<file path="config.mk">
export PLATFORM = asap7
export DESIGN_NAME = alu_share_arbiter
export DESIGN_NICKNAME = d
export VERILOG_FILES = /design/src/rtl/alu_share_pkg.sv /design/src/rtl/alu_share_arbiter_rr.sv /design/src/rtl/alu_share_arbiter.sv
export SDC_FILE = /design/constraint.sdc
export NUM_CORES = 1
export LEC_CHECK = 0
export BUFFER_PORTS_ARGS = -buffer_cell BUFx4_ASAP7_75t_R
export CAP_MARGIN = 20
export CORE_ASPECT_RATIO = 0.6
export CORE_MARGIN = 0.5
export CORE_UTILIZATION = 39
export CORNER = TC
export CTS_CLUSTER_DIAMETER = 15
export CTS_CLUSTER_SIZE = 14
export DETAILED_ROUTE_END_ITERATION = 6
export PLACE_DENSITY = 0.8
export SLEW_MARGIN = 15
export SYNTH_ARGS = -nofsm -noshare
export SYNTH_HDL_FRONTEND = slang
export SYNTH_SLANG_ARGS = --single-unit
</file>
<file path="constraint.sdc">
# times in ps, capacitances in fF
create_clock -name clk -period 341 [get_ports clk]
set_input_delay 34.1 -clock clk [delete_from_list [all_inputs] [get_ports clk]]
set_output_delay 34.1 -clock clk [all_outputs]
set_load 1 [all_outputs]
</file>
<file path="src/rtl/alu_share_pkg.sv">
// Shared definitions for the ALU-sharing arbiter: operand widths, ALU op codes and
// the state encoding of the single-entry result slot.
package alu_share_pkg;

   localparam int ALU_W    = 32;
   localparam int ALU_OP_W = 2;

   localparam logic [ALU_OP_W-1:0] ALU_ADD = 2'b00;
   localparam logic [ALU_OP_W-1:0] ALU_SUB = 2'b01;
   localparam logic [ALU_OP_W-1:0] ALU_AND = 2'b10;
   localparam logic [ALU_OP_W-1:0] ALU_OR  = 2'b11;

   typedef enum logic {
      SLOT_EMPTY = 1'b0,
      SLOT_FULL  = 1'b1
   } slot_state_t;

endpackage

</file>
<file path="src/rtl/alu_share_arbiter_rr.sv">
// Generic round-robin arbiter: one-hot grant searching from an internal pointer,
// which moves just past the winner whenever a grant is actually given.
module rr_arbiter #(
   parameter int N = 4
) (
   input  logic                 clk,
   input  logic                 rst_n,
   input  logic [N-1:0]         req,
   input  logic                 en,
   output logic [N-1:0]         gnt,
   output logic [$clog2(N)-1:0] gnt_id
);

   localparam int IDW = $clog2(N);

   logic [IDW-1:0] ptr;
   logic [IDW-1:0] idx;
   logic           found;

   always_comb begin
      gnt    = '0;
      gnt_id = '0;
      found  = 1'b0;
      idx    = '0;
      for (int k = 0; k < N; k++) begin
         idx = IDW'((int'(ptr) + k) % N);
         if (en && !found && req[idx]) begin
            found    = 1'b1;
            gnt[idx] = 1'b1;
            gnt_id   = idx;
         end
      end
   end

   // Pointer wraps explicitly so non-power-of-two N never lands on an unused index
   always_ff @(posedge clk) begin
      if (!rst_n) begin
         ptr <= '0;
      end else if (found) begin
         ptr <= (gnt_id == IDW'(N - 1)) ? '0 : gnt_id + IDW'(1);
      end
   end

endmodule

</file>
<file path="src/rtl/alu_share_arbiter.sv">
// Shares one external combinational ALU among NREQ requesters: round-robin grant,
// operand mux onto the ALU bus, and a single registered result slot with handshake.
module alu_share_arbiter
   import alu_share_pkg::*;
#(
   parameter int NREQ = 4
) (
   input  logic                      clk,
   input  logic                      rst_n,
   input  logic [NREQ-1:0]           req_valid,
   output logic [NREQ-1:0]           req_ready,
   input  logic [NREQ*ALU_W-1:0]     req_a,
   input  logic [NREQ*ALU_W-1:0]     req_b,
   input  logic [NREQ*ALU_OP_W-1:0]  req_op,
   output logic [ALU_W-1:0]          alu_a,
   output logic [ALU_W-1:0]          alu_b,
   output logic [ALU_OP_W-1:0]       alu_op,
   input  logic [ALU_W-1:0]          alu_y,
   output logic                      rsp_valid,
   input  logic                      rsp_ready,
   output logic [$clog2(NREQ)-1:0]   rsp_id,
   output logic [ALU_W-1:0]          rsp_y
);

   localparam int IDW = $clog2(NREQ);

   slot_state_t     state;
   slot_state_t     state_next;
   logic            can_issue;
   logic            issue;
   logic [NREQ-1:0] gnt;
   logic [IDW-1:0]  gnt_id;

   // Reset also blocks the grant so a handshake seen during reset never completes
   assign can_issue = (state == SLOT_EMPTY) || rsp_ready;
   assign issue     = |gnt;
   assign req_ready = gnt;
   assign rsp_valid = (state == SLOT_FULL);

   rr_arbiter #(
      .N (NREQ)
   ) u_rr (
      .clk    (clk),
      .rst_n  (rst_n),
      .req    (req_valid),
      .en     (can_issue && rst_n),
      .gnt    (gnt),
      .gnt_id (gnt_id)
   );

   always_comb begin
      alu_a  = '0;
      alu_b  = '0;
      alu_op = ALU_ADD;
      if (issue) begin
         alu_a  = req_a[ALU_W*gnt_id +: ALU_W];
         alu_b  = req_b[ALU_W*gnt_id +: ALU_W];
         alu_op = req_op[ALU_OP_W*gnt_id +: ALU_OP_W];
      end
   end

   always_ff @(posedge clk) begin
      if (!rst_n) begin
         state <= SLOT_EMPTY;
      end else begin
         state <= state_next;
      end
   end

   // A refill on the same edge as a drain keeps the slot full for 1 op/clk throughput
   always_comb begin
      state_next = state;
      if (issue) begin
         state_next = SLOT_FULL;
      end else if (rsp_ready) begin
         state_next = SLOT_EMPTY;
      end
   end

   always_ff @(posedge clk) begin
      if (!rst_n) begin
         rsp_y  <= '0;
         rsp_id <= '0;
      end else if (issue) begin
         rsp_y  <= alu_y;
         rsp_id <= gnt_id;
      end
   end

endmodule

</file>
* Word level (Yosys, flattened, before mapping)
Cells that the tools add are included.
** Word-level totals
- Register bits after elaboration :: 37
- Latch bits :: 0
- RAM bits :: 0
- Memory bits (read-only) :: 0
- Output and inout bits :: 105
- Word-level logic and storage cells :: 76
- Memories kept :: 0
** Operators by class
- $add $sub $neg :: 4
- Multipliers :: 0
- Div/mod/pow operators :: 0
- Magnitude comparators :: 8
- Equal/unequal tests :: 1
- Shift operators :: 3
- Multiplexer cells :: 34
- Bitwise operators :: 4
- Reductions and logical operators :: 18
** Operator list (number)
- variable part select 128 x 8 -> 32 bit :: 2
- two-way mux 32 bit :: 2
- two-way mux 4 bit :: 4
- two-way mux 1 bit :: 14
- logical AND 1 bit :: 12
- less-than comparator 2 x 3 -> 1 bit, second input constant :: 4
- two-way mux 2 bit :: 6
- bitwise OR 4 bit :: 3
- binary-select mux 1 bit (select 2 bit) :: 4
- demux 1 bit (select 2 bit) :: 4
- greater-or-equal comparator 2 x 1 -> 1 bit, second input constant :: 4
- variable part select 8 x 4 -> 2 bit :: 1
- adder 2 x 1 -> 2 bit, second input constant :: 2
- adder 2 bit, second input constant :: 2
- OR reduction 4 bit :: 1
- logical NOT 1 bit :: 3
- equality test 2 bit, second input constant :: 1
- nonzero test 2 bit :: 1
- logical OR 1 bit :: 1
- inverter 1 bit :: 1

* Depth between registers and ports, before layout
Gate-level depths: netlist (run 1).
- Depth after elaboration :: 19
- Mapped depth :: 12

* Modules after synthesis
Synthesis (run 1) repeated with hierarchy kept, for this count alone.
** Unflattened totals
- Cells, all modules :: 725
- Area, all modules :: 74.766 µm²
** By module, submodules not included
- alu_share_arbiter :: times used 1, cells each 669, area an instance 68.307 µm²
- rr_arbiter :: times used 1, cells each 56, area an instance 6.459 µm²

* Worst setup path before layout (run 1)
No wires, ideal clock.
- Path kind :: reg-to-output
- Start point :: reg u_rr.ptr[1]
- End point :: out alu_a[23]
- Arrival time :: 350.8 ps
- Required time :: 306.9 ps
- Setup slack :: -43.9 ps
- Stages on the path, launching flop included :: 11
- Cells stage by stage :: DFFHQNx1 BUFx4f OA211x2 OA211x2 AO221x1 AO22x1 BUFx6f NOR2x2 BUFx3 BUFx3 AO22x2
** On the way
- Longest elaborated chain between the ends :: 18
** Ends and longest elaborated chain
- start, declared :: RTL line alu_share_arbiter_rr.sv:16 : logic [IDW-1:0] ptr;
- start signal, assigned :: RTL line alu_share_arbiter_rr.sv:40 : ptr <= (gnt_id == IDW'(N - 1)) ? '0 : gnt_id + IDW'(1);
- binary-select mux 1 bit (select 2 bit) :: RTL line alu_share_arbiter_rr.sv:27 : if (en && !found && req[idx]) begin
- two-way mux 1 bit (not written as such) :: RTL line alu_share_arbiter_rr.sv:27
- logical AND 1 bit :: RTL line alu_share_arbiter_rr.sv:27
- two-way mux 1 bit :: RTL line alu_share_arbiter_rr.sv:27
- logical NOT 1 bit :: RTL line alu_share_arbiter_rr.sv:27
- logical AND 1 bit (2 in a row) :: RTL line alu_share_arbiter_rr.sv:27
- two-way mux 1 bit :: RTL line alu_share_arbiter_rr.sv:27
- logical NOT 1 bit :: RTL line alu_share_arbiter_rr.sv:27
- logical AND 1 bit (2 in a row) :: RTL line alu_share_arbiter_rr.sv:27
- two-way mux 1 bit :: RTL line alu_share_arbiter_rr.sv:27
- logical NOT 1 bit :: RTL line alu_share_arbiter_rr.sv:27
- logical AND 1 bit (2 in a row) :: RTL line alu_share_arbiter_rr.sv:27
- two-way mux 2 bit or two-way mux 4 bit (tied branches) :: RTL line alu_share_arbiter_rr.sv:27
- variable part select 128 x 8 -> 32 bit or OR reduction 4 bit (tied branches) :: RTL line alu_share_arbiter.sv:56, alu_share_arbiter.sv:36
- two-way mux 32 bit (*) :: RTL line alu_share_arbiter.sv:55 : if (issue) begin
- end, declared :: RTL line alu_share_arbiter.sv:15 : output logic [ALU_W-1:0] alu_a,
Mark *: on every way between the ends. The rest lies on a longest branch, timed or not. The select of a mux whose other input is x is not followed.

* Final worst setup path (run 1)
- Start point :: reg u_rr.ptr[1]
- End point :: out alu_b[25]
** On the way
- Longest elaborated chain between the ends :: 18
** Ends and longest elaborated chain
- binary-select mux 1 bit (select 2 bit) :: RTL line alu_share_arbiter_rr.sv:27
- two-way mux 1 bit (not written as such) :: RTL line alu_share_arbiter_rr.sv:27
- logical AND 1 bit :: RTL line alu_share_arbiter_rr.sv:27
- two-way mux 1 bit :: RTL line alu_share_arbiter_rr.sv:27
- logical NOT 1 bit :: RTL line alu_share_arbiter_rr.sv:27
- logical AND 1 bit (2 in a row) :: RTL line alu_share_arbiter_rr.sv:27
- two-way mux 1 bit :: RTL line alu_share_arbiter_rr.sv:27
- logical NOT 1 bit :: RTL line alu_share_arbiter_rr.sv:27
- logical AND 1 bit (2 in a row) :: RTL line alu_share_arbiter_rr.sv:27
- two-way mux 1 bit :: RTL line alu_share_arbiter_rr.sv:27
- logical NOT 1 bit :: RTL line alu_share_arbiter_rr.sv:27
- logical AND 1 bit (2 in a row) :: RTL line alu_share_arbiter_rr.sv:27
- two-way mux 2 bit or two-way mux 4 bit (tied branches) :: RTL line alu_share_arbiter_rr.sv:27
- variable part select 128 x 8 -> 32 bit or OR reduction 4 bit (tied branches) :: RTL line alu_share_arbiter.sv:57, alu_share_arbiter.sv:36
- two-way mux 32 bit (*) :: RTL line alu_share_arbiter.sv:55
- end, declared :: RTL line alu_share_arbiter.sv:16 : output logic [ALU_W-1:0] alu_b,
Marks and branches as above.

==> results of run 1 <==
cells in the final DEF, fill, tap and decap left out, drive strengths merged:
| cell type | count |
|---|---|
| BUF | 518 |
| AO21 | 142 |
| AND4 | 132 |
| AO22 | 67 |
| INV | 42 |
| OA211 | 37 |
| DFFHQN | 37 |
| OR2 | 33 |
| AND2 | 9 |
| AND3 | 7 |
| NAND2 | 6 |
| AOI21 | 4 |
| NOR2 | 4 |
| OR3 | 3 |
| AOI211 | 2 |
| AO221 | 2 |
| OR4 | 2 |
| NAND3 | 2 |
| NOR3 | 1 |
| OA21 | 1 |
| AOI22 | 1 |
| AO211 | 1 |
metal layers:
| layer | GRT usage, % | wire length (microns) |
|---|---|---|
| M7 | 0 | 0 |
| M6 | 0 | 2 |
| M5 | 6.60 | 249 |
| M4 | 7.66 | 506 |
| M3 | 27.3 | 1170 |
| M2 | 35.6 | 962 |
flip-flops by register name (all words and copies together) (netlist names):
name and flops:
rsp_y 32, u_rr.ptr 2, rsp_id 2, rsp_valid 1
power groups by stage:
| stage | clock network, mW | registers [mW] | logic (mW) |
|---|---|---|---|
| 2_1_floorplan | 0 | 0.172 | 0.865 |
| 3_3_place_gp | 0 | 0.171 | 1.29 |
| 3_5_place_dp | 0 | 0.171 | 1.30 |
| 4_1_cts | 0.135 | 0.165 | 1.54 |
| 5_1_grt | 0.141 | 0.166 | 1.68 |
| 6_report | 0.137 | 0.166 | 1.63 |
repair_timing:
item                       in CTS  in global routing
setup endpoints to repair     104                104
cloned                         11                 10
pin swaps                      11                 19
setup buffers                  16                  5
resized for setup             101                 60
cells by family (layout without fill, tap and decap cells):
kind of cell / after synthesis / in the layout
simple gates: 199 / 199
flops: 37 / 37
buf+inv: 128 / 560
compound gates: 257 / 257
final timing paths:
kind                                               end  slack [ps]  depth (start not counted)
worst min-delay path            rsp_y[25]$_SDFFE_PN0P_          21                          2
worst max register to register  rsp_y[21]$_SDFFE_PN0P_         -34                         12
worst min register to register  rsp_id[1]$_SDFFE_PN0P_          59                          1
worst max-delay path                         alu_b[25]        -122                         11
cell type report:
cell class,count,area [sq um]
clock buffers,8,1.46
fillers,898,46.3
inverters,42,1.88
multi-input cells,456,48.5
flip-flops and latches,37,10.8
well taps,74,2.16
repair buffers,510,60.0
through the flow:
stage | cells | utilization, % | cell area [sq um]
3_3_place_gp | 1077 | 65.5 | 112
3_5_place_dp | 1077 | 65.5 | 112
5_1_grt | 1127 | 72.9 | 125
6_report | 1127 | 72.9 | 125
2_1_floorplan | 621 | - | 69.8
4_1_cts | 1112 | 70.5 | 121
==> qor_table.md, run 1 <==
| Step | Result | This run |
|---|---|---|
| die | Die ar. | 205 sq um |
| pwr | Clk pwr share | 7.1% |
| pwr | Cell-internal power | 1.28 mW |
| sta | Pins Over Slew Limit | 0 |
| clock network | CTS clock-pin slew for the worst setup and hold paths | 25 ps |
| yosys | Commonest cells post-synth | AO21x1 (141), AND4x1 (132), AO22x2 (66), BUFx2 (58), INVx1 (41) |
| clock network | Clk Latency, worst-skew pair | 57 ps |
| die | I/O pin count | 408 |
| grt | All-layer global routing usage | 15.6% |
| critical path | Crit path largest cell delay | 57 ps |
| clock network | Number of buffers created by CTS | 5 |
| critical path | Critical-path top delay cell | DFFHQNx1 |
| grt | Global-route wire length before repair | 4050 microns |
| grt | Congestion Overflow GR | 0 |
| pwr | Power density cells | 15,500 nW/um^2 |
| pwr | Total Power Consumption | 1.94 mW |
| job | Max-Cap Viols | 0 |
| clock network | Maximum level of the CTS H-tree | 2 |
| clock network | Count of hold buffers inserted by post-cts repair | 0 |
| yosys | Synth area leaders | AND4x1 (20%), AO21x1 (18%), DFFHQNx1 (16%), AO22x2 (14%), OA211x2 (6.3%) |
| sta | Worst-margin pin slew | 87.3 ps |
| route | Initial DRC count | 254 |
| layout | Relative area change from synthesis to final layout | 81.0% |
| yosys | Library cell occupying the most area in the post-synthesis netlist | AND4x1 |
| yosys | Compound-cell area share of the yosys netlist | 40.8% |
| critical path | Critical Path Source | u_rr.ptr[1]$_SDFFE_PN0P_ |
| placement | Buffers on Ports | 407 |
| status | Result of the run | finished, violations left |
| critical path | Worst Path Class, Setup | reg -> out |
| route | Routed vias | 8,834 |
| yosys | Average cell area after synthesis | 0.111 sq um |
| yosys | Mapped Cells | 621 |
| sta | Setup violators final | 106 |
| yosys | Flip-flop cell with the highest count after synthesis | DFFHQNx1 |
| critical path | Max Fanout on Critical Path | 23 |
| pwr | Maximum vdd drop | 4360 uV |
| sta | RSZ-0062 raised after global routing | yes |
| yosys | Count of yosys warnings during synthesis | 1 |
| layout | Antenna diode instance count | 0 |
| die | Die Span Y | 11.3 microns |
| sta | Final critical path time including I/O delays and setup | 463 ps |
| layout | Nets@finish | 1,355 |
| yosys | Area share of fa/ha/maj cells after synthesis | 0% |
| critical path | Critical path endpoint category | primary output |
| sta | Final period util | 136% |
| sta | Final hold violations | 0 |
| critical path | Ordered cell list for the critical path | BUFx6f > NAND2x1 > OA211x2 > OA211x2 > BUFx6f > AO221x1 > AO22x2 > NOR2x2 > BUFx6f > AO22x2 > BUFx4 |
| yosys | Part of the Yosys area used for sequential elements | 15.7% |
| clock network | Clk Tree Root Cell | BUFx4 |
| route | Total detailed-routing wirelength | 2890 microns |
| critical path | Required time of the worst setup path | 307 ps |
| yosys | XOR/XNOR Fraction of Synth Area | 0% |
| pwr | Portion of total power attributed to sequential cells | 8.6% |
| route | First-pass detailed-route iteration total | 3 |
| critical path | Critical path data arrival time | 429 ps |
| critical path | Most numerous cell on the critical path | BUFx6f |
| yosys | Main combinational cell family by area after synthesis | compound AO/OA/AOI/OAI gates |
| sta | Tightest slew margin relative to the limit | 72.7% |
| placement | Worst setup slack before clock tree synthesis | -55.3 ps |
| die | Die W | 18.2 microns |
| critical path | Cell class contributing the biggest share of worst-path delay | compound AO/OA/AOI/OAI gates |
| route | Wire length per cell after detailed routing | 2.56 microns |
| sta | Worst hold margin | 20.6 ps |
| yosys | Number of flip-flops and latches in the synthesized netlist | 37 |
| yosys | Cell with the most instances after synthesis | AO21x1 |
| route | Number of routed nets with antenna violations | 0 |
| pwr | LEAKAGE | 139 nW |
| yosys | Post-synthesis instance area | 68.9 sq um |
| status | Violated checks | negative setup slack |
| sta | Setup Skew | 3.22 ps |
| yosys | Share of synthesized cell area in and, or, nand and nor gates | 28.9% |
| clock network | TritonCTS clock tree | done |
| route | DRC viols | 0 |
| layout | Proportion of layout cells with a drive suffix above 1 | 64.3% |
| placement | DP HPWL | 2070 microns |
| yosys | Async set or reset register ratio after synthesis | 0% |
| grt | Vias in the first global route | 7,897 |
| grt | Pin count of the biggest net entering global routing | 52 |
| route | Routed via count divided by cell count | 7.84 |
| critical path | Source of the worst register-to-register timing path | u_rr.ptr[1]$_SDFFE_PN0P_ |
| yosys | Number of distinct library cells after synthesis | 30 |
| die | Placeable core region | 171 sq um |
| clock network | Clock sink count | 37 |
| sta | PnR worst setup slack | -122 ps |
| hold path | Launch point of the worst hold path | rst_n |
| pwr | Relative contribution of combinational cells to total power | 84.4% |
| die | Starting Density | 40.3% |
| pwr | Net Sw Frac | 33.8% |
| critical path | Startpoint kind of the worst setup timing path | flip-flop |
| sta | Aggregate negative setup slack | -8986 ps |
| clock network | Maximum buffer depth of the clock tree | 2 |
| pwr | Switching power of the nets | 653 uW |
| die | Number of cell rows | 37 |
| critical path | Buffer and inverter count on the worst path | 4 |
| yosys | Number of nets produced by synthesis | 924 |
| placement | Routability congestion estimate from global placement | 0.603 |
| hold path | Worst min-delay path class | in -> reg |
| yosys | Area share of the largest cell type after synthesis | 19.6% |
| sta | Fmax | 2160 MHz |
No activity file was read; power rests on OpenSTA's default activity.
==> run 2: changes to the inputs <==
--- a/config.mk
+++ b/config.mk
@@ -9,12 +9,13 @@
 export CAP_MARGIN = 20
 export CORE_ASPECT_RATIO = 0.6
 export CORE_MARGIN = 0.5
-export CORE_UTILIZATION = 39
+export CORE_UTILIZATION = 43
 export CORNER = TC
 export CTS_CLUSTER_DIAMETER = 15
 export CTS_CLUSTER_SIZE = 14
 export DETAILED_ROUTE_END_ITERATION = 6
-export PLACE_DENSITY = 0.8
+export PLACE_DENSITY = 0.83
+export SKIP_CTS_REPAIR_TIMING = 1
 export SLEW_MARGIN = 15
 export SYNTH_ARGS = -nofsm -noshare
 export SYNTH_HDL_FRONTEND = slang
==> constraint.sdc (replaced) <==
# times in ps, capacitances in fF
create_clock -name clk -period 470 [get_ports clk]
set_input_delay 47 -clock clk [delete_from_list [all_inputs] [get_ports clk]]
set_output_delay 47 -clock clk [all_outputs]
set_load 1 [all_outputs]
==> qor_table.md, run 2 (same netlist as run 1, synthesis figures left out) <==
| Step | Result | This run |
|---|---|---|
| die | Die ar. | 187 sq um |
| layout | Relative area change from synthesis to final layout | 67.8% |
| clock network | Clk Latency, worst-skew pair | 57 ps |
| critical path | Worst Path Class, Setup | reg -> out |
| grt | GR Layer Usage M4 | 9.30% |
| pwr | Power density cells | 10,600 nW/um^2 |
| sta | Final critical path time including I/O delays and setup | 494 ps |
| die | Die W | 17.3 microns |
| placement | DP HPWL | 1900 microns |
| layout | Flip-flop and latch area | 10.8 sq um |
| grt | M3 Use GR | 25.7% |
| route | Sum of M3 wire segment lengths after detailed routing | 1110 microns |
| sta | Final hold violations | 0 |
| die | Die Span Y | 10.8 microns |
| sta | Final period util | 105% |
| placement | # placed instances | 1,035 |
| grt | Most crowded layer after global routing | M2 |
| clock network | CTS clock-pin slew for the worst setup and hold paths | 26 ps |
| pwr | Maximum vdd drop | 5480 uV |
| job | Max-Cap Viols | 0 |
| route | Routed vias | 8,501 |
| route | Wire length per cell after detailed routing | 2.57 microns |
| hold path | Hold depth | 3 |
| sta | Worst-margin pin slew | 110 ps |
| placement | Worst setup slack before clock tree synthesis | 27.7 ps |
| clock network | Maximum buffer depth of the clock tree | 2 |
| critical path | Startpoint kind of the worst setup timing path | flip-flop |
| grt | All-layer global routing usage | 15.5% |
| clock network | Number of buffers created by CTS | 5 |
| critical path | Critical path endpoint category | primary output |
| placement | Buffers on Ports | 407 |
| layout | Number of filler instances in the final layout | 827 |
| status | Violated checks | negative setup slack |
| route | Initial DRC count | 268 |
| route | Number of routed nets with antenna violations | 0 |
| layout | Proportion of layout cells with a drive suffix above 1 | 62.2% |
| route | Total detailed-routing wirelength | 2760 microns |
| clock network | Maximum level of the CTS H-tree | 2 |
| sta | Tightest slew margin relative to the limit | 65.7% |
| die | Number of cell rows | 36 |
| critical path | Max Fanout on Critical Path | 53 |
| layout | Commonest cells after routing, fill and taps aside | BUFx4 (394), AO21x1 (141), AND4x1 (132), AO22x2 (67), INVx1 (41) |
| critical path | Source of the worst register-to-register timing path | u_rr.ptr[1]$_SDFFE_PN0P_ |
| die | Starting Density | 43.6% |
| die | I/O pin count | 408 |
| grt | Global-route wire length before repair | 3730 microns |
| sta | Aggregate negative setup slack | -1251 ps |
| status | Result of the run | finished, violations left |
| grt | Congestion Overflow GR | 0 |
| layout | Most common cell after layout, fill and taps aside | BUFx4 |
| layout | Top register by number of flip-flops | rsp_y |
| clock network | Clk Tree Root Cell | BUFx4 |
| layout | Final Util | 73.2% |
| route | DRC viols | 0 |
| sta | Pins Over Slew Limit | 0 |
| sta | Worst hold margin | 28.6 ps |
| sta | RSZ-0062 raised after global routing | yes |
| layout | Largest registers | rsp_y (32), rsp_id (2), u_rr.ptr (2) |
| clock network | Clock sink count | 37 |
| layout | Nets@finish | 1,303 |
| layout | Non-filler instance count after layout | 1,073 |
| route | Routed length on M2 | 907 microns |
| placement | Routability congestion estimate from global placement | 0.595 |
| route | Routed via count divided by cell count | 7.92 |
| sta | Setup violators final | 68 |
| critical path | Required time of the worst setup path | 423 ps |
| layout | Antenna diode instance count | 0 |
| clock network | TritonCTS clock tree | done |
| critical path | Critical path data arrival time | 447 ps |
| critical path | Critical Path Source | u_rr.ptr[1]$_SDFFE_PN0P_ |
| grt | Pin count of the biggest net entering global routing | 101 |
| sta | Fmax | 2020 MHz |
| die | Placeable core region | 158 sq um |
| pwr | LEAKAGE | 123 nW |
| route | First-pass detailed-route iteration total | 4 |
| grt | GR M2 Demand/Resource | 34.9% |
| hold path | Worst min-delay path class | in -> reg |
| layout | Number of flip-flops in the largest register | 32 |
| route | Routed M4 length | 495 microns |
| layout | Multi-input gate area | 48.2 sq um |
| sta | PnR worst setup slack | -24.3 ps |
| sta | Setup Skew | 3.71 ps |
| grt | Vias in the first global route | 7,414 |
| critical path | R2r worst-path depth | 8 |
| hold path | Launch point of the worst hold path | rsp_ready |
run 2: area by class of cell:
class / count / area share (%)
clock inverters: 1 / 0.101
clock buffers: 7 / 0.996
well taps: 72 / 1.82
multi-input cells: 456 / 41.7
inverters: 42 / 1.61
flip-flops and latches: 37 / 9.36
repair buffers: 458 / 44.4
run 2: routing by layer:
metal	up-vias	share of wire [%]
M7	-	0
M6	0	0
M5	0	9.1
M4	266	18
M3	917	40
M2	4179	33
M1	3139	-
run 2: path summary, 6_finish.rpt:
path                            slack (ps)                        to
worst max-delay path                   -24                 alu_a[18]
worst max register to register          85  u_rr.ptr[1]$_SDFFE_PN0P_
worst min register to register          59    rsp_id[1]$_SDFFE_PN0P_
worst min-delay path                    29    rsp_valid$_SDFFE_PN0P_
run 2: power by group:
part	leakage (nW)	switching [mW]	internal, mW	total, mW
Clock	1.77	0.0352	0.0508	0.0860
Sequential	8.50	0.00765	0.115	0.123
Combinational	113	0.393	0.620	1.01
run 2: worst max-delay path, stage by stage (launching register included):
cell      delay (ps)
DFFHQNx2          78
BUFx6f            28
OA211x2           41
OA211x2           45
AO221x1           33
AO22x2            33
BUFx8             37
AO22x2            45
BUFx4             26
run 2: metrics by stage:
stage / total power, mW / area [sq um]
after floorplan: 0.736 / 68.9
after global placement: 1.01 / 107
after detailed placement: 1.01 / 107
after CTS: 1.09 / 108
after global routing: 1.26 / 116
final: 1.22 / 116
==> run 3: changes to the inputs <==
--- a/config.mk
+++ b/config.mk
@@ -5,16 +5,17 @@
 export SDC_FILE = /design/constraint.sdc
 export NUM_CORES = 1
 export LEC_CHECK = 0
+export ABC_AREA = 1
 export BUFFER_PORTS_ARGS = -buffer_cell BUFx4_ASAP7_75t_R
 export CAP_MARGIN = 20
 export CORE_ASPECT_RATIO = 0.6
 export CORE_MARGIN = 0.5
-export CORE_UTILIZATION = 43
+export CORE_UTILIZATION = 48
 export CORNER = TC
 export CTS_CLUSTER_DIAMETER = 15
 export CTS_CLUSTER_SIZE = 14
 export DETAILED_ROUTE_END_ITERATION = 6
-export PLACE_DENSITY = 0.83
+export PLACE_DENSITY = 0.85
 export SKIP_CTS_REPAIR_TIMING = 1
 export SLEW_MARGIN = 15
 export SYNTH_ARGS = -nofsm -noshare
==> qor_table.md, run 3 <==
| Step | Result | This run |
|---|---|---|
| clock network | Maximum buffer depth of the clock tree | 2 |
| sta | Tightest slew margin relative to the limit | 69.5% |
| sta | Fmax | 1970 MHz |
| die | Placeable core region | 187 sq um |
| pwr | LEAKAGE | 137 nW |
| pwr | Cell-internal power | 1.31 mW |
| route | Total detailed-routing wirelength | 3060 microns |
| layout | Top register by number of flip-flops | rsp_y |
| sta | Final critical path time including I/O delays and setup | 508 ps |
| route | DRC viols | 0 |
| layout | Antenna diode instance count | 0 |
| hold path | Worst min-delay path class | in -> reg |
| critical path | R2r worst-path depth | 12 |
| critical path | Register-to-register setup slack | 24 ps |
| yosys | Flip-flop cell with the highest count after synthesis | DFFHQNx1 |
| critical path | Worst Path Class, Setup | reg -> out |
| grt | All-layer global routing usage | 15.2% |
| sta | Pins Over Slew Limit | 0 |
| layout | Proportion of layout cells with a drive suffix above 1 | 45.6% |
| sta | Setup violators final | 67 |
| die | Starting Density | 49.0% |
| pwr | Power density cells | 17,600 nW/um^2 |
| grt | Global-route wire length before repair | 4360 microns |
| grt | Pin count of the biggest net entering global routing | 96 |
| pwr | Portion of total power attributed to sequential cells | 7.1% |
| job | Max-Cap Viols | 0 |
| yosys | Area share of the largest cell type after synthesis | 18.2% |
| sta | Final hold violations | 0 |
| yosys | Mapped Cells | 897 |
| clock network | TritonCTS clock tree | done |
| route | First-pass detailed-route iteration total | 4 |
| layout | Number of filler instances in the final layout | 890 |
| critical path | Max Fanout on Critical Path | 9 |
| die | Die ar. | 220 sq um |
| sta | RSZ-0062 raised after global routing | yes |
| clock network | Maximum level of the CTS H-tree | 2 |
| die | Die W | 18.8 microns |
| sta | Setup Skew | 3.50 ps |
| sta | Worst-margin pin slew | 97.6 ps |
| yosys | Library cell occupying the most area in the post-synthesis netlist | OAI21x1 |
| pwr | Net Sw Frac | 47.9% |
| placement | DP HPWL | 2230 microns |
| route | Routed vias | 9,636 |
| pwr | Maximum vdd drop | 7020 uV |
| yosys | Post-synthesis instance area | 91.6 sq um |
| clock network | Clock sink count | 37 |
| critical path | Critical path data arrival time | 461 ps |
| pwr | Total Power Consumption | 2.52 mW |
| critical path | Critical Path Source | u_rr.ptr[0]$_SDFFE_PN0P_ |
| pwr | Switching power of the nets | 1.20 mW |
| layout | Largest registers | rsp_y (32), rsp_id (2), u_rr.ptr (2) |
| route | Number of routed nets with antenna violations | 0 |
| die | I/O pin count | 408 |
| critical path | Startpoint kind of the worst setup timing path | flip-flop |
| pwr | Clk pwr share | 2.7% |
| yosys | Number of nets produced by synthesis | 1,200 |
| route | Wire length per cell after detailed routing | 2.22 microns |
| clock network | Clk Latency, worst-skew pair | 56 ps |
| yosys | Part of the Yosys area used for sequential elements | 11.8% |
| yosys | Number of flip-flops and latches in the synthesized netlist | 37 |
| layout | Flip-flop and latch area | 10.8 sq um |
| yosys | Commonest cells post-synth | INVx1 (179), OAI21x1 (143), NOR2x1 (79), AOI21x1 (78), NAND2x1 (78) |
| yosys | Average cell area after synthesis | 0.102 sq um |
| route | Initial DRC count | 159 |
| critical path | Endpoint of the most critical setup path | alu_a[14] |
| die | Number of cell rows | 39 |
| yosys | Cell with the most instances after synthesis | INVx1 |
| clock network | CTS clock-pin slew for the worst setup and hold paths | 23 ps |
| placement | Routability congestion estimate from global placement | 0.605 |
| status | Violated checks | negative setup slack |
| layout | Most common cell after layout, fill and taps aside | BUFx4 |
| placement | Buffers on Ports | 407 |
| sta | PnR worst setup slack | -38.2 ps |
| die | Die Span Y | 11.7 microns |
| grt | Vias in the first global route | 8,794 |
| grt | Congestion Overflow GR | 0 |
| yosys | Number of distinct library cells after synthesis | 30 |
| sta | Final period util | 108% |
| critical path | Destination of the worst register-to-register timing path | rsp_y[20]$_SDFFE_PN0P_ |
| yosys | Synth area leaders | OAI21x1 (18%), NOR3x1 (12%), DFFHQNx1 (12%), AOI21x1 (9.9%), INVx1 (8.5%) |
| layout | Commonest cells after routing, fill and taps aside | BUFx4 (403), INVx1 (176), OAI21x1 (143), AOI21x1 (78), NAND2x1 (74) |
| status | Result of the run | finished, violations left |
| yosys | Count of yosys warnings during synthesis | 1 |
| layout | Number of flip-flops in the largest register | 32 |
| critical path | Critical path endpoint category | primary output |
| pwr | Relative contribution of combinational cells to total power | 90.2% |
| clock network | Number of buffers created by CTS | 5 |
| critical path | Source of the worst register-to-register timing path | u_rr.ptr[0]$_SDFFE_PN0P_ |
| yosys | Async set or reset register ratio after synthesis | 0% |
| route | Routed via count divided by cell count | 6.97 |
| clock network | Clk Tree Root Cell | BUFx4 |
| layout | Relative area change from synthesis to final layout | 56.5% |
| layout | Nets@finish | 1,606 |
| layout | Multi-input gate area | 68.3 sq um |
| layout | Final Util | 76.6% |
| critical path | Required time of the worst setup path | 423 ps |
[run 3: kinds of logic after synthesis]
| group | synth area share [%] |
|---|---|
| compound gates | 42.3 |
| xor+xnor | 0.350 |
| buf+inv | 15.8 |
| flops | 11.8 |
| simple gates | 29.8 |
[run 3: worst min path at each step]
stage / startpoint / endpoint / slack, ps / depth (start not counted)
3_3_place_gp: rsp_id[1]$_SDFFE_PN0P_ / rsp_id[1]$_SDFFE_PN0P_ / 59 / 1
4_1_cts: rsp_ready / rsp_valid$_SDFFE_PN0P_ / 26 / 3
6_report: rsp_ready / rsp_valid$_SDFFE_PN0P_ / 26 / 3
2_1_floorplan: rsp_id[1]$_SDFFE_PN0P_ / rsp_id[1]$_SDFFE_PN0P_ / 56 / 1
3_5_place_dp: rsp_id[1]$_SDFFE_PN0P_ / rsp_id[1]$_SDFFE_PN0P_ / 60 / 1
5_1_grt: rsp_ready / rsp_valid$_SDFFE_PN0P_ / 25 / 3
[run 3: through the flow]
step                area, sq um  std cells  setup TNS (ps)  setup slack [ps]  hold slack (ps)
global route                143       1382           -3073             -51.6             24.6
finish                      143       1382           -2137             -38.2             26.5
global placement            133       1331               0              12.0             58.7
detailed placement          133       1331               0              1.54             59.6
CTS                         134       1339           -3203             -62.8             26.3
floorplan                  91.6        897               0              65.5             56.3
[run 3: per-layer routing]
layer | track usage, % | up-vias | wire length [microns]
M7 | 0 | - | 0
M6 | 0 | 0 | 2
M5 | 5.87 | 4 | 235
M4 | 7.35 | 275 | 528
M3 | 26.3 | 887 | 1260
M2 | 35.4 | 4789 | 1030
M1 | - | 3681 | -
[run 3: layout make-up]
type	instances	area share (%)
Timing Repair Buffer	475	36.9
Sequential cell	37	7.53
Tap cell	78	1.59
Clock buffer	8	0.661
Inverter	181	5.65
Multi-Input combinational cell	603	47.7
[run 3: power groups by stage]
stage | sequential (mW) | clock, mW | combinational [mW]
2_1_floorplan | 0.182 | 0 | 1.39
3_3_place_gp | 0.183 | 0 | 1.95
3_5_place_dp | 0.184 | 0 | 1.97
4_1_cts | 0.179 | 0.0682 | 1.97
5_1_grt | 0.181 | 0.0715 | 2.36
6_report | 0.179 | 0.0684 | 2.27
[run 3: worst max-delay path: stages (launching register included)]
cell	delay (ps)
DFFHQNx1	61
BUFx6f	30
BUFx6f	23
NOR2x2	12
OAI21x1	13
AOI21x1	36
NOR3x1	42
NAND3x2	37
BUFx3	27
NAND2x2	13
BUFx6f	25
BUFx12f	22
NOR2x1	16
OAI21x1	10
BUFx4	27
